## config.mk

```make
export PLATFORM = ihp-sg13g2
export DESIGN_NAME = mem_access_unit
export DESIGN_NICKNAME = d
export VERILOG_FILES = /design/src/rtl/mem_access_unit.sv
export SDC_FILE = /design/constraint.sdc
export NUM_CORES = 1
export LEC_CHECK = 0
export BUFFER_PORTS_ARGS = -buffer_cell sg13g2_buf_2
export CAP_MARGIN = 20
export CELL_PAD_IN_SITES_DETAIL_PLACEMENT = 1
export CELL_PAD_IN_SITES_GLOBAL_PLACEMENT = 1
export CORE_UTILIZATION = 25
export CTS_CLUSTER_SIZE = 4
export DETAILED_ROUTE_END_ITERATION = 8
export PLACE_DENSITY_LB_ADDON = 0.1
export SLEW_MARGIN = 40
export SYNTH_ARGS = -nofsm -noshare
export SYNTH_HDL_FRONTEND = slang
export SYNTH_SLANG_ARGS = --single-unit
export TNS_END_PERCENT = 100
```

## constraint.sdc

```tcl
create_clock -name clk -period 6.2 [get_ports clk]
set_input_delay 0 -clock clk [delete_from_list [all_inputs] [get_ports clk]]
set_output_delay 0 -clock clk [all_outputs]
set_load 0.05 [all_outputs]
```

## src/rtl/mem_access_unit.sv

```systemverilog
// Load/store unit between the CPU memory stage and a 64-bit RAM port; narrow stores use read-modify-write.
// Optional build macro LSU_MISALIGN_TRAP_EN: misaligned requests answer with an error and touch no RAM.
module mem_access_unit #(
  parameter int MEM_SIZE = 524288
) (
  input  logic        clk,
  input  logic        reset,
  input  logic        req_valid,
  output logic        req_ready,
  input  logic        req_write,
  input  logic [1:0]  req_size,
  input  logic        req_signed,
  input  logic [63:0] req_addr,
  input  logic [63:0] req_wdata,
  output logic        resp_valid,
  output logic [63:0] resp_rdata,
  output logic        resp_error,
  output logic [2:0]  ram_state,
  output logic [63:0] ram_addr,
  output logic [63:0] ram_wdata,
  output logic        ram_write_en,
  input  logic [63:0] ram_rdata,
  input  logic        ram_error
);

  typedef enum logic [2:0] {
    ST_IDLE  = 3'd0,
    ST_LOAD  = 3'd1,
    ST_MERGE = 3'd2,
    ST_WRITE = 3'd3,
    ST_RESP  = 3'd4
  } state_t;

  localparam logic [63:0] LAST_DW_ADDR = 64'(MEM_SIZE) - 64'd8;
  localparam logic [2:0]  RAM_ST_IDLE  = 3'b000;
  localparam logic [2:0]  RAM_ST_WRITE = 3'b100;

  function automatic logic [63:0] load_extend(input logic [63:0] d, input logic [1:0] sz,
                                              input logic sg);
    logic [63:0] r;
    case (sz)
      2'd0:    r = {{56{sg & d[7]}}, d[7:0]};
      2'd1:    r = {{48{sg & d[15]}}, d[15:0]};
      2'd2:    r = {{32{sg & d[31]}}, d[31:0]};
      default: r = d;
    endcase
    return r;
  endfunction

  function automatic logic [63:0] store_merge(input logic [63:0] old_d, input logic [63:0] new_d,
                                              input logic [1:0] sz);
    logic [63:0] r;
    case (sz)
      2'd0:    r = {old_d[63:8], new_d[7:0]};
      2'd1:    r = {old_d[63:16], new_d[15:0]};
      2'd2:    r = {old_d[63:32], new_d[31:0]};
      default: r = new_d;
    endcase
    return r;
  endfunction

  // Same bound the RAM applies; lets a dword store decide its write enable before WRITE begins.
  function automatic logic in_range(input logic [63:0] a);
    return (a <= LAST_DW_ADDR);
  endfunction

`ifdef LSU_MISALIGN_TRAP_EN
  function automatic logic misaligned(input logic [63:0] a, input logic [1:0] sz);
    logic r;
    case (sz)
      2'd1:    r = a[0];
      2'd2:    r = |a[1:0];
      2'd3:    r = |a[2:0];
      default: r = 1'b0;
    endcase
    return r;
  endfunction
`endif

  state_t      state_r, next_state_s;
  logic [1:0]  size_r;
  logic        signed_r;
  logic [63:0] wdata_r;
  logic        accept_s;
  logic        misalign_s;

  logic        resp_valid_r, resp_valid_s;
  logic [63:0] resp_rdata_r, resp_rdata_s;
  logic        resp_error_r, resp_error_s;
  logic [2:0]  ram_state_r, ram_state_s;
  logic [63:0] ram_addr_r, ram_addr_s;
  logic [63:0] ram_wdata_r, ram_wdata_s;
  logic        ram_we_r, ram_we_s;

  assign req_ready = (state_r == ST_IDLE) & ~reset;
  assign accept_s  = req_valid & req_ready;

`ifdef LSU_MISALIGN_TRAP_EN
  assign misalign_s = misaligned(req_addr, req_size);
`else
  assign misalign_s = 1'b0;
`endif

  // State register.
  always_ff @(posedge clk or posedge reset) begin
    if (reset) begin
      state_r <= ST_IDLE;
    end else begin
      state_r <= next_state_s;
    end
  end

  // Next-state decode.
  always_comb begin
    next_state_s = state_r;
    case (state_r)
      ST_IDLE: begin
        if (accept_s) begin
          if (misalign_s) begin
            next_state_s = ST_RESP;
          end else if (!req_write) begin
            next_state_s = ST_LOAD;
          end else if (req_size == 2'd3) begin
            next_state_s = ST_WRITE;
          end else begin
            next_state_s = ST_MERGE;
          end
        end else begin
          next_state_s = ST_IDLE;
        end
      end
      ST_LOAD:  next_state_s = ST_RESP;
      ST_MERGE: next_state_s = ram_error ? ST_RESP : ST_WRITE;
      ST_WRITE: next_state_s = ST_RESP;
      ST_RESP:  next_state_s = ST_IDLE;
      default:  next_state_s = ST_IDLE;
    endcase
  end

  // Next values of the registered outputs; response fields hold outside the pulse.
  always_comb begin
    resp_valid_s = 1'b0;
    resp_rdata_s = resp_rdata_r;
    resp_error_s = resp_error_r;
    ram_state_s  = RAM_ST_IDLE;
    ram_we_s     = 1'b0;
    ram_addr_s   = ram_addr_r;
    ram_wdata_s  = ram_wdata_r;
    case (state_r)
      ST_IDLE: begin
        if (accept_s) begin
          ram_addr_s = req_addr;
          if (misalign_s) begin
            resp_valid_s = 1'b1;
            resp_rdata_s = 64'd0;
            resp_error_s = 1'b1;
          end else if (req_write && (req_size == 2'd3)) begin
            ram_wdata_s = req_wdata;
            ram_we_s    = in_range(req_addr);
            ram_state_s = in_range(req_addr) ? RAM_ST_WRITE : RAM_ST_IDLE;
          end else begin
            ram_wdata_s = ram_wdata_r;
          end
        end else begin
          ram_addr_s = ram_addr_r;
        end
      end
      ST_LOAD: begin
        resp_valid_s = 1'b1;
        if (ram_error) begin
          resp_rdata_s = 64'd0;
          resp_error_s = 1'b1;
        end else begin
          resp_rdata_s = load_extend(ram_rdata, size_r, signed_r);
          resp_error_s = 1'b0;
        end
      end
      ST_MERGE: begin
        if (ram_error) begin
          resp_valid_s = 1'b1;
          resp_rdata_s = 64'd0;
          resp_error_s = 1'b1;
        end else begin
          ram_wdata_s = store_merge(ram_rdata, wdata_r, size_r);
          ram_we_s    = 1'b1;
          ram_state_s = RAM_ST_WRITE;
        end
      end
      ST_WRITE: begin
        resp_valid_s = 1'b1;
        resp_rdata_s = 64'd0;
        resp_error_s = ram_error;
      end
      ST_RESP: begin
        resp_valid_s = 1'b0;
      end
      default: begin
        resp_valid_s = 1'b0;
      end
    endcase
  end

  // Request fields and registered outputs; reset drops the write enable asynchronously.
  always_ff @(posedge clk or posedge reset) begin
    if (reset) begin
      size_r       <= 2'd0;
      signed_r     <= 1'b0;
      wdata_r      <= 64'd0;
      resp_valid_r <= 1'b0;
      resp_rdata_r <= 64'd0;
      resp_error_r <= 1'b0;
      ram_state_r  <= RAM_ST_IDLE;
      ram_addr_r   <= 64'd0;
      ram_wdata_r  <= 64'd0;
      ram_we_r     <= 1'b0;
    end else begin
      if (accept_s) begin
        size_r   <= req_size;
        signed_r <= req_signed;
        wdata_r  <= req_wdata;
      end
      resp_valid_r <= resp_valid_s;
      resp_rdata_r <= resp_rdata_s;
      resp_error_r <= resp_error_s;
      ram_state_r  <= ram_state_s;
      ram_addr_r   <= ram_addr_s;
      ram_wdata_r  <= ram_wdata_s;
      ram_we_r     <= ram_we_s;
    end
  end

  assign resp_valid   = resp_valid_r;
  assign resp_rdata   = resp_rdata_r;
  assign resp_error   = resp_error_r;
  assign ram_state    = ram_state_r;
  assign ram_addr     = ram_addr_r;
  assign ram_wdata    = ram_wdata_r;
  assign ram_write_en = ram_we_r;

endmodule

```

==> qor.yml, run 1 <==
outcome:
  status: "complete, but fails checks"
  failed_checks: "fanout limit"
clock_network:
  cts.clk_slew.worst_paths_ps: 20
  htreeDepth: 4
  clockBufferDepth: 3
  clock_sinks: 264
  cts_tree: "done"
  cts_buffers: 83
  root_buffer: "buf_16"
  cts_setup_buffers: 0
  clk_latency_ps: 320
global_route:
  grtUsageTotal: 0.07480
  grt_pass1_vias: 11370
  grt_first_pass_wirelength_um: 91010
  antenna_found_initial: 0
  grt_start_max_net_pins: 17
  grt_overflow: 0
yosys:
  synth_comb_area_leader: "multiplexers"
  synth_compound_area_frac: 0.05719
  synthCells: 898
  ys_seq_elements: 264
  yosys.area_share.xor_xnor: 0
  muxShareOfSynthArea: 0.2677
  synth_simple_gate_area_frac: 0.04039
  synth_area_mm2: 0.02183
  seq_area_frac_synth: 0.5924
  syn_area_per_cell_um2: 24.31
  yosys_warnings: 1
  synth_cell_types: 28
route:
  viasPerCell: 5.839
  drtIter0Drc: 231
  routedWlPerCell_um: 38.53
  routed_wirelength_um: 63350
  drcViolationCount: 0
  drtAntennaViolNets: 0
  dr.pass1.iters: 4
  route.vias.total: 9599
power_and_ir_drop:
  leakage_nw: 3510
  swShare: 0.2760
  power_density_mw_per_mm2: 265.7
  p_int_mw: 6.374
  switchingPower_mw: 2.431
  power_frac_clock: 0.345
  pwr-share-comb: 0.262
  power.share.sequential: 0.393
  peakVddDrop_mv: 2.894
floorplanning:
  tap_cells: 0
  die_h_um: 330.5
  start_util: 0.2541
  ioPinCount: 399
  rows: 77
  dieArea_mm2: 0.1092
  chipWidth_um: 330.5
  coreArea_mm2: 0.08592
setup_path:
  cp_max_fo: 8
  path_cells: "nor4_2 > and2_1 > buf_1 > buf_1 > buf_1 > buf_1 > buf_1 > buf_1 > mux2_1"
  r2r_cells: 9
  crit_path_end_kind: "register"
  worst_setup_path_start_kind: "register"
  max_stage_delay_ps: 250
  crit_slowest_cell: "buf_1"
  cp.required_ps: 6390
  crit_type: "register to register"
  path_common_cell: "buf_1"
  arrival_ps: 2510
placement:
  place_inst: 1348
  globalplace.congestion: 0.5837
  numPortBuffers: 396
  dp_hpwl_um: 49160
  place_ws_ps: 3807
sta:
  report.final.setup_viol: 0
  drv_fanout: 1
  hold_violations: 0
  grt_setup_unrepaired: "no"
  fin_crit_sh: 0.3739
  finalMaxSlewViolations: 0
  worst_pin_slew_ps: 735.4
  slew_headroom: 0.7067
  fmax_ghz: 0.4314
  postLayoutSetupSlackWorst_ps: 3882
  setup_tns_ps: 0
  worst_clock_skew_ps: 5.338
  period_minus_slack_ps: 2318
final_layout:
  antennaDiodeCount: 0
  area_delta_synth_final_pct: 51.85
  utilization: 0.3859
  layout.nets: 1832
  num-fill-cells: 5558
  drive_gt1_frac: 0.3333
  stdcell_count: 1644
hold_path:
  hold_path_class: "input port to asynchronous set/reset pin"
run:
  drv_cap: 0
-- cell usage after synthesis --
master,instances,area [um^2]
nand3b_1,1,12.70
nor2_1,3,21.77
or3_1,1,12.70
tielo,1,7.258
a22oi_1,40,433.9
nand2_1,60,435.5
o21ai_1,59,535.2
or4_2,1,16.33
dfrbpq_1,264,12930
nor4_1,11,119.8
a21o_1,2,25.40
or2_1,2,18.14
mux2_2,51,1018
buf_1,40,290.3
buf_2,16,145.2
and3_1,1,12.70
nand2b_1,2,18.14
nor3_1,3,27.22
inv_1,12,65.32
buf_4,1,14.52
mux2_1,266,4826
buf_8,17,401.0
nor4_2,2,43.55
a21oi_1,28,254.0
and2_1,3,27.22
nor2b_1,2,18.14
nand4_1,8,87.09
or2_2,1,10.89
-- metrics by stage --
stage / instance area (um^2) / total power, mW / hold slack, ps
after floorplan: 21840 / 5.044 / 77.36
after global placement: 25500 / 5.748 / 181.1
after detailed placement: 25500 / 5.746 / 184.1
after CTS: 33150 / 8.889 / 2.087
after global routing: 33150 / 9.144 / 34.52
final: 33150 / 8.809 / 42.97
-- cell families (layout without fill, tap and decap cells) --
kind of cell           after synthesis  count (layout)
muxes                              317             317
DFF                                264             264
AOI/OAI and AO/OA                  129             129
and+or+nand+nor                    101             101
buffers and inverters               86             831
other                                1               2
-- power groups by stage --
stage                     Combinational [mW]  Clock [mW]  Sequential, mW
final                                   2.31        3.04            3.46
after global routing                    2.46        3.15            3.53
after CTS                               2.35        3.07            3.47
after detailed placement                2.27           0            3.48
after global placement                  2.27           0            3.48
after floorplan                        0.796           0            4.25
-- layer usage --
layer | wire [um] | vias to the layer above | GRT usage
Metal1 | - | 4950 | -
Metal2 | 31990 | 4611 | 0.1687
Metal3 | 30890 | 38 | 0.1330
Metal4 | 467 | 0 | 0.00007755
Metal5 | 0 | - | 0
-- state kept, by name, indices dropped and copies added, names as in the netlist, 2 cells and up --
register,count
ram_addr,64
ram_wdata,64
resp_rdata,64
size_r,2
state_r,2
wdata_r,64
-- worst paths after layout --
check                                    start        endpoint  slack, ps
min in group clk                         reset    ram_state[2]         90
worst min register to register  resp_rdata[30]  resp_rdata[30]        280
worst max register to register      state_r[1]    ram_addr[42]       3880
worst max-delay path                state_r[1]    ram_addr[42]       3880
worst min-delay path                     reset   resp_rdata[8]         40
max in group asynchronous                reset   ram_wdata[47]       4550
-- repair_timing --
action                     4_1_cts  5_1_grt
hold buffers                   199        0
hold endpoints to repair       263        0
setup endpoints to repair        0        0
resized for setup                0        0
-- critical path: cells and delay by family, from the launching register on --
kind | cells | cell delay [ps]
buf+inv | 6 | 1310
simple gates | 2 | 450
flops | 1 | 230
mux | 1 | 210
-- layout make-up --
class | instances | area, um^2 | share of cell area
tie | 2 | 14.52 | 0.0004378
timing repair buffer | 722 | 7764 | 0.2342
inverter | 12 | 65.32 | 0.001970
sequential | 264 | 12930 | 0.3901
clock buffer | 97 | 4400 | 0.1327
multi-input combinational | 547 | 7976 | 0.2406
-- cells in the final DEF (no fill, tap or decap), drive strengths merged, types with 8 or more instances in the layout --
cell         synthesis  routed
mux2               317     317
dlygate4sd3          0     199
a21oi               28      28
nand2               60      60
nor4                13      13
a22oi               40      40
nand4                8       8
buf                 74     620
o21ai               59      59
inv                 12      12
dfrbpq             264     264
Power figures use the tool's default switching activity.
==> run 2: changes to the inputs <==
==> constraint.sdc (replaced) <==
create_clock -name clk -period 2 [get_ports clk]
set_input_delay 0 -clock clk [delete_from_list [all_inputs] [get_ports clk]]
set_output_delay 0 -clock clk [all_outputs]
set_load 0.05 [all_outputs]
==> run 2 against run 1 <==
The run still ends with fanout limit unresolved. Sequential power rose to 3.1 times the previous value. Non-clock buffer count grew 29. Largest cell class unchanged. Count of clock-buffer cells in the layout unchanged.
==> qor.yml, run 2 (synthesis gave the netlist of run 1 again) <==
setup_path:
  r2r_cells: 6  # -3
  path_cells: "nor4_2 > nand4_1 > o21ai_1 > buf_1 > buf_1 > mux2_2"
  arrival_ps: 1850  # -660 ps
  cp_max_fo: 7  # -1
  path_common_cell: "buf_1"
  crit_slowest_cell: "buf_1"
  crit_path_end_kind: "register"
  crit_buf_inv: 2  # -4
  crit_type: "register to register"
  r2r_setup_slack_ps: 350  # -3540 ps
  max_stage_delay_ps: 250  # about the same
  reg2reg_to: "ram_wdata[7]"
  r2r_start: "state_r[1]"
  cp.required_ps: 2190  # -4200 ps
  crit_family: "buffers and inverters"
  worst_setup_path_start_kind: "register"
power_and_ir_drop:
  pwr-share-comb: 0.265  # +0.003
  switchingPower_mw: 7.581  # +210%
  peakVddDrop_mv: 9.651  # +230%
  power.share.sequential: 0.392  # about the same
  power_density_mw_per_mm2: 819.0  # +210%
  leakage_nw: 3489  # -0.60%
  swShare: 0.2767  # +0.0006869
  p_int_mw: 19.81  # +210%
  finalPower_mw: 27.40  # +210%
  power_frac_clock: 0.344  # about the same
floorplanning:
  die_h_um: 330.5  # unchanged
  tap_cells: 0  # unchanged
  ioPinCount: 399  # unchanged
  chipWidth_um: 330.5  # unchanged
  start_util: 0.2541  # unchanged
  dieArea_mm2: 0.1092  # unchanged
  coreArea_mm2: 0.08592  # unchanged
  rows: 77  # unchanged
sta:
  fin_worst_hold_slack_ps: 66.91  # +23.94 ps
  setup_tns_ps: 0  # unchanged
  grt_setup_unrepaired: "no"
  drv_fanout: 1  # unchanged
  hold_violations: 0  # unchanged
  period_minus_slack_ps: 1654  # -664.0 ps
  worst_clock_skew_ps: 7.007  # +1.670 ps
  report.final.setup_viol: 0  # unchanged
  finalMaxSlewViolations: 0  # unchanged
  fin_crit_sh: 0.8271  # +0.4532
  worst_pin_slew_ps: 366.5  # -368.9 ps
  slew_headroom: 0.8538  # +0.1471
  fmax_ghz: 0.6045  # +40%
route:
  drtAntennaViolNets: 0  # unchanged
  drcViolationCount: 0  # unchanged
  route.vias.total: 9704  # +1.1%
  drtIter0Drc: 227  # -1.7%
  routedWlPerCell_um: 38.53  # about the same
  viasPerCell: 5.800  # -0.66%
  dr.pass1.iters: 4  # unchanged
  routed_wirelength_um: 64460  # +1.8%
global_route:
  use_metal4: 0.0007755  # +0.0006979
  antenna_found_initial: 0  # unchanged
  metal3_usage: 0.1353  # +0.002332
  grt_pass1_vias: 11570  # +1.8%
  grt_overflow: 0  # unchanged
  grt_start_max_net_pins: 17  # unchanged
  use_metal2: 0.1713  # +0.002598
  busiest_layer: "Metal2"
  grtUsageTotal: 0.07619  # +0.001387
  grt_first_pass_wirelength_um: 92370  # +1.5%
clock_network:
  cts.clk_slew.worst_paths_ps: 20  # about the same
  htreeDepth: 4  # unchanged
  root_buffer: "buf_16"
  ctsHoldBuffers: 202  # +1.5%
  cts_buffers: 83  # unchanged
  cts_resized: 0  # unchanged
  cts_tree: "done"
  clock_sinks: 264  # unchanged
  cts_setup_buffers: 0  # unchanged
  clockBufferDepth: 3  # unchanged
  clk_latency_ps: 320  # about the same
final_layout:
  final_cell_area_mm2: 0.03345  # +0.90%
  final_common_cell: "buf_2"
  stdcell_count: 1673  # +1.8%
  drive_gt1_frac: 0.3401  # +0.006774
  area_delta_synth_final_pct: 53.22
  antennaDiodeCount: 0  # unchanged
  most-common-layout-cells: "buf_2, mux2_1, dfrbpq_1"
  layout.nets: 1861  # +1.6%
placement:
  dp_hpwl_um: 49960  # +1.6%
  place_area_mm2: 0.02575  # +0.98%
  numPortBuffers: 396  # unchanged
  place_inst: 1374  # +1.9%
  globalplace.congestion: 0.5971  # +2.3%
hold_path:
  hold_path_class: "input port to asynchronous set/reset pin"
outcome:
  failed_checks: "fanout limit"
  status: "complete, but fails checks"
run:
  drv_cap: 0  # unchanged
==> run 2: changes by cell type in the layout (fill, tap and decap cells not counted) <==
cell           before  now
inv_1              12   11
buf_8               0    1
dlygate4sd3_1     199  202
buf_1             127  133
inv_4               0    1
buf_2             396  414
buf_4               0    1
==> run 2: power groups by stage <==
stage / registers, mW / clock network, mW / logic [mW]
after floorplan: 13.1 / 0 / 2.47
after detailed placement: 10.8 / 0 / 7.11
after CTS: 10.8 / 9.51 / 7.36
final: 10.7 / 9.42 / 7.25
after global placement: 10.8 / 0 / 7.07
after global routing: 10.9 / 9.79 / 7.72
==> run 2: worst max-delay path by stage <==
stage / slack (ps) / from / depth (start not counted) / end
CTS: 350 / state_r[1] / 6 / ram_wdata[7]
global route: 240 / state_r[1] / 6 / ram_wdata[7]
floorplan: 280 / resp_valid / 7 / ram_wdata[20]
global placement: 430 / state_r[1] / 6 / ram_wdata[3]
finish: 350 / state_r[1] / 6 / ram_wdata[7]
detailed placement: 360 / state_r[1] / 6 / ram_wdata[40]
==> run 2: routing by layer <==
metal	routed length [um]	share of wire
Metal2	32320	0.50
Metal3	31720	0.49
Metal4	424	0.0066
Metal5	0	0
==> run 2: stage by stage <==
stage	util	worst slack [ps]
floorplan	-	283.9
finish	0.3893	345.8
global placement	0.2997	428.9
detailed placement	0.2997	362.7
CTS	0.3893	348.9
global route	0.3893	236.5
==> run 2: worst register-to-register path, stage delays in order (launching register included) <==
cell and delay (ps):
dfrbpq_1 230, nor4_2 230, nand4_1 210, o21ai_1 180, buf_1 250, buf_1 210, mux2_2 210
==> run 2: cell type report <==
class,instances,area [um^2]
flip-flops and latches,264,12930
multi-input cells,547,7976
fillers,5562,52470
inverters,12,70.76
repair buffers,751,8058
tie cells,2,14.52
clock buffers,97,4400
==> run 3: changes to the inputs <==
--- a/config.mk
+++ b/config.mk
@@ -5,6 +5,7 @@
 export SDC_FILE = /design/constraint.sdc
 export NUM_CORES = 1
 export LEC_CHECK = 0
+export ABC_AREA = 1
 export BUFFER_PORTS_ARGS = -buffer_cell sg13g2_buf_2
 export CAP_MARGIN = 20
 export CELL_PAD_IN_SITES_DETAIL_PLACEMENT = 1
==> constraint.sdc (replaced) <==
create_clock -name clk -period 1.5 [get_ports clk]
set_input_delay 0 -clock clk [delete_from_list [all_inputs] [get_ports clk]]
set_output_delay 0 -clock clk [all_outputs]
set_load 0.05 [all_outputs]
==> run 3 against run 2 <==
The run still ends with fanout limit unresolved. Sequential share of layout area decreased by 1.4 points. Via count grew 22%. Flip-flop and latch count is the same. Global-route usage up 0.58 points. Die area increased by 2.7%. Cell count is 31% higher. Critical path type unchanged. Critical endpoint is now ram_addr[41].
==> qor.yml, run 3 <==
outcome:
  status: "complete, but fails checks"
  failed_checks: "fanout limit"
setup_path:
  worst_setup_path_start_kind: "register"
  max_stage_delay_ps: 200  # -50 ps
  crit_path_end_kind: "register"
  crit_slowest_cell: "dfrbpq_1"
  cp.required_ps: 1700  # -490 ps
  cp_max_fo: 7  # unchanged
  crit_type: "register to register"
  arrival_ps: 1570  # -280 ps
  path_cells: "nor2_1 > nand3_1 > buf_8 > buf_8 > buf_4 > buf_1 > buf_1 > mux2_1"
  crit_buf_inv: 5  # +3
  crit_family: "buffers and inverters"
final_layout:
  drive_gt1_frac: 0.2802  # -0.05989
  final_cell_area_mm2: 0.03468  # +3.7%
  final_common_cell: "buf_2"
  antennaDiodeCount: 0  # unchanged
  layout.nets: 2372  # +27%
  area_delta_synth_final_pct: 54.16
  most-common-layout-cells: "buf_2, nand2_1, dfrbpq_1"
yosys:
  synth_simple_gate_area_frac: 0.1721  # +0.1317
  synth_top_area_frac: 0.5749  # -0.01753
  synth.largest_area_cell: "dfrbpq_1"
  yosys_warnings: 1  # unchanged
  synth_compound_area_frac: 0.1379  # +0.08073
  ys.flop_type: "dfrbpq_1"
  synth.most_common_cell: "nand2_1"
  synthTopCellsByCount: "nand2_1, dfrbpq_1, inv_1"
  yosys.area_share.xor_xnor: 0  # unchanged
  synth_area_leaders: "dfrbpq_1, nand2_1, o21ai_1"
  muxShareOfSynthArea: 0.04033  # -0.2274
  synthCells: 1387  # +54%
  synth_comb_area_leader: "simple AND/OR/NAND/NOR gates"
  seq_area_frac_synth: 0.5749  # -0.01753
  syn_area_per_cell_um2: 16.22  # -33%
  synth_cell_types: 23  # -18%
  ys_seq_elements: 264  # unchanged
  synth_area_mm2: 0.02250  # +3.0%
global_route:
  use_metal4: 0  # -0.0007755
  grtUsageTotal: 0.08199  # +0.005797
  grt_first_pass_wirelength_um: 103900  # +12%
  metal3_usage: 0.1455  # +0.01021
  grt_overflow: 0  # unchanged
  antenna_found_initial: 0  # unchanged
  grt_pass1_vias: 13650  # +18%
  busiest_layer: "Metal2"
  grt_start_max_net_pins: 17  # unchanged
  use_metal2: 0.1853  # +0.01403
clock_network:
  cts.clk_slew.worst_paths_ps: 20  # about the same
  htreeDepth: 4  # unchanged
  clk_latency_ps: 320  # about the same
  root_buffer: "buf_16"
  cts_setup_buffers: 0  # unchanged
  cts_buffers: 83  # unchanged
  cts_tree: "done"
  clock_sinks: 264  # unchanged
  clockBufferDepth: 3  # unchanged
floorplanning:
  rows: 78  # +1.3%
  tap_cells: 0  # unchanged
  dieArea_mm2: 0.1122  # +2.7%
  chipWidth_um: 335.0  # +1.4%
  die_h_um: 335.0  # +1.4%
  ioPinCount: 399  # unchanged
  start_util: 0.2548  # +0.0006646
  coreArea_mm2: 0.08831  # +2.8%
route:
  route.vias.total: 11810  # +22%
  routedWlPerCell_um: 32.47  # -16%
  routed_wirelength_um: 70920  # +10%
  drcViolationCount: 0  # unchanged
  viasPerCell: 5.408  # -6.8%
  drtAntennaViolNets: 0  # unchanged
  dr.pass1.iters: 4  # unchanged
  drtIter0Drc: 314  # +38%
hold_path:
  hold_path_class: "input port to register"
power_and_ir_drop:
  power_density_mw_per_mm2: 1039  # +27%
  peakVddDrop_mv: 71.65  # +640%
  leakage_nw: 3491  # about the same
placement:
  globalplace.congestion: 0.5548  # -7.1%
  place_area_mm2: 0.02704  # +5.0%
  numPortBuffers: 396  # unchanged
  dp_hpwl_um: 55660  # +11%
  place_ws_ps: 11.92  # -350.7 ps
sta:
  worst_pin_slew_ps: 275.3  # -91.23 ps
  period_minus_slack_ps: 1365  # -289.4 ps
  finalMaxSlewViolations: 0  # unchanged
  setup_tns_ps: 0  # unchanged
  report.final.setup_viol: 0  # unchanged
  worst_clock_skew_ps: 10.35  # +3.347 ps
  hold_violations: 0  # unchanged
  postLayoutSetupSlackWorst_ps: 135.2  # -210.6 ps
  fin_crit_sh: 0.9099  # +0.08275
  drv_fanout: 1  # unchanged
  fmax_ghz: 0.7327  # +21%
  slew_headroom: 0.8902  # +0.03639
  grt_setup_unrepaired: "no"
run:
  drv_cap: 0  # unchanged
[run 3: layout make-up]
cell class	instances	area [um^2]
Inverter	158	870.9
Timing Repair Buffer	792	8578
Sequential cell	264	12930
Multi-Input combinational cell	871	7887
Clock buffer	97	4400
Tie cell	2	14.52
Fill cell	6060	53630
[run 3: cells by family after synthesis]
kind of cell | Yosys count
buffers and inverters | 251
multiplexers | 50
flip-flops | 264
other | 1
AND/OR/NAND/NOR | 496
AO/OA/AOI/OAI | 325
[run 3: report_power, final]
group          switching, mW  internal, mW  total [mW]
logic                   6.25          3.00        9.25
registers               1.02          13.2        14.2
clock network           3.25          9.34        12.6
[run 3: path summary, 6_finish.rpt]
check | start | to | slack [ps] | cells after the start
setup / recovery | resp_valid | ram_addr[41] | 140 | 8
hold / removal | req_valid | size_r[1] | 80 | 5
setup reg to reg | resp_valid | ram_addr[41] | 140 | 8
hold reg to reg | wdata_r[39] | wdata_r[39] | 290 | 2
max in group asynchronous | reset | ram_addr[17] | 520 | 6
min in group asynchronous | reset | ram_wdata[61] | 380 | 3
[run 3: what timing repair did]
action / CTS / global route
gates resized for setup: 0 / 7
endpoints found under the setup margin: 0 / 11
hold endpoints to repair: 261 / 0
hold buffers: 198 / 0
[run 3: per-layer routing]
metal   wire length [um]  vias up
Metal5                 0        -
Metal1                 -     6273
Metal2             36000     5477
Metal4               351        0
Metal3             34570       62
[run 3: worst min-delay path, stage by stage]
cell,delay (ps)
buf_2,60
nand3_1,70
buf_8,100
buf_8,80
a21oi_1,50
[run 3: per-stage QoR]
step	hold WS (ps)	std cells	util	power (mW)
2_1_floorplan	99.39	1388	-	19.95
3_3_place_gp	172.7	1889	0.3062	23.25
3_5_place_dp	174.3	1889	0.3062	23.31
4_1_cts	50.83	2184	0.3926	36.36
5_1_grt	69.39	2184	0.3928	37.52
6_report	76.86	2184	0.3928	36.04
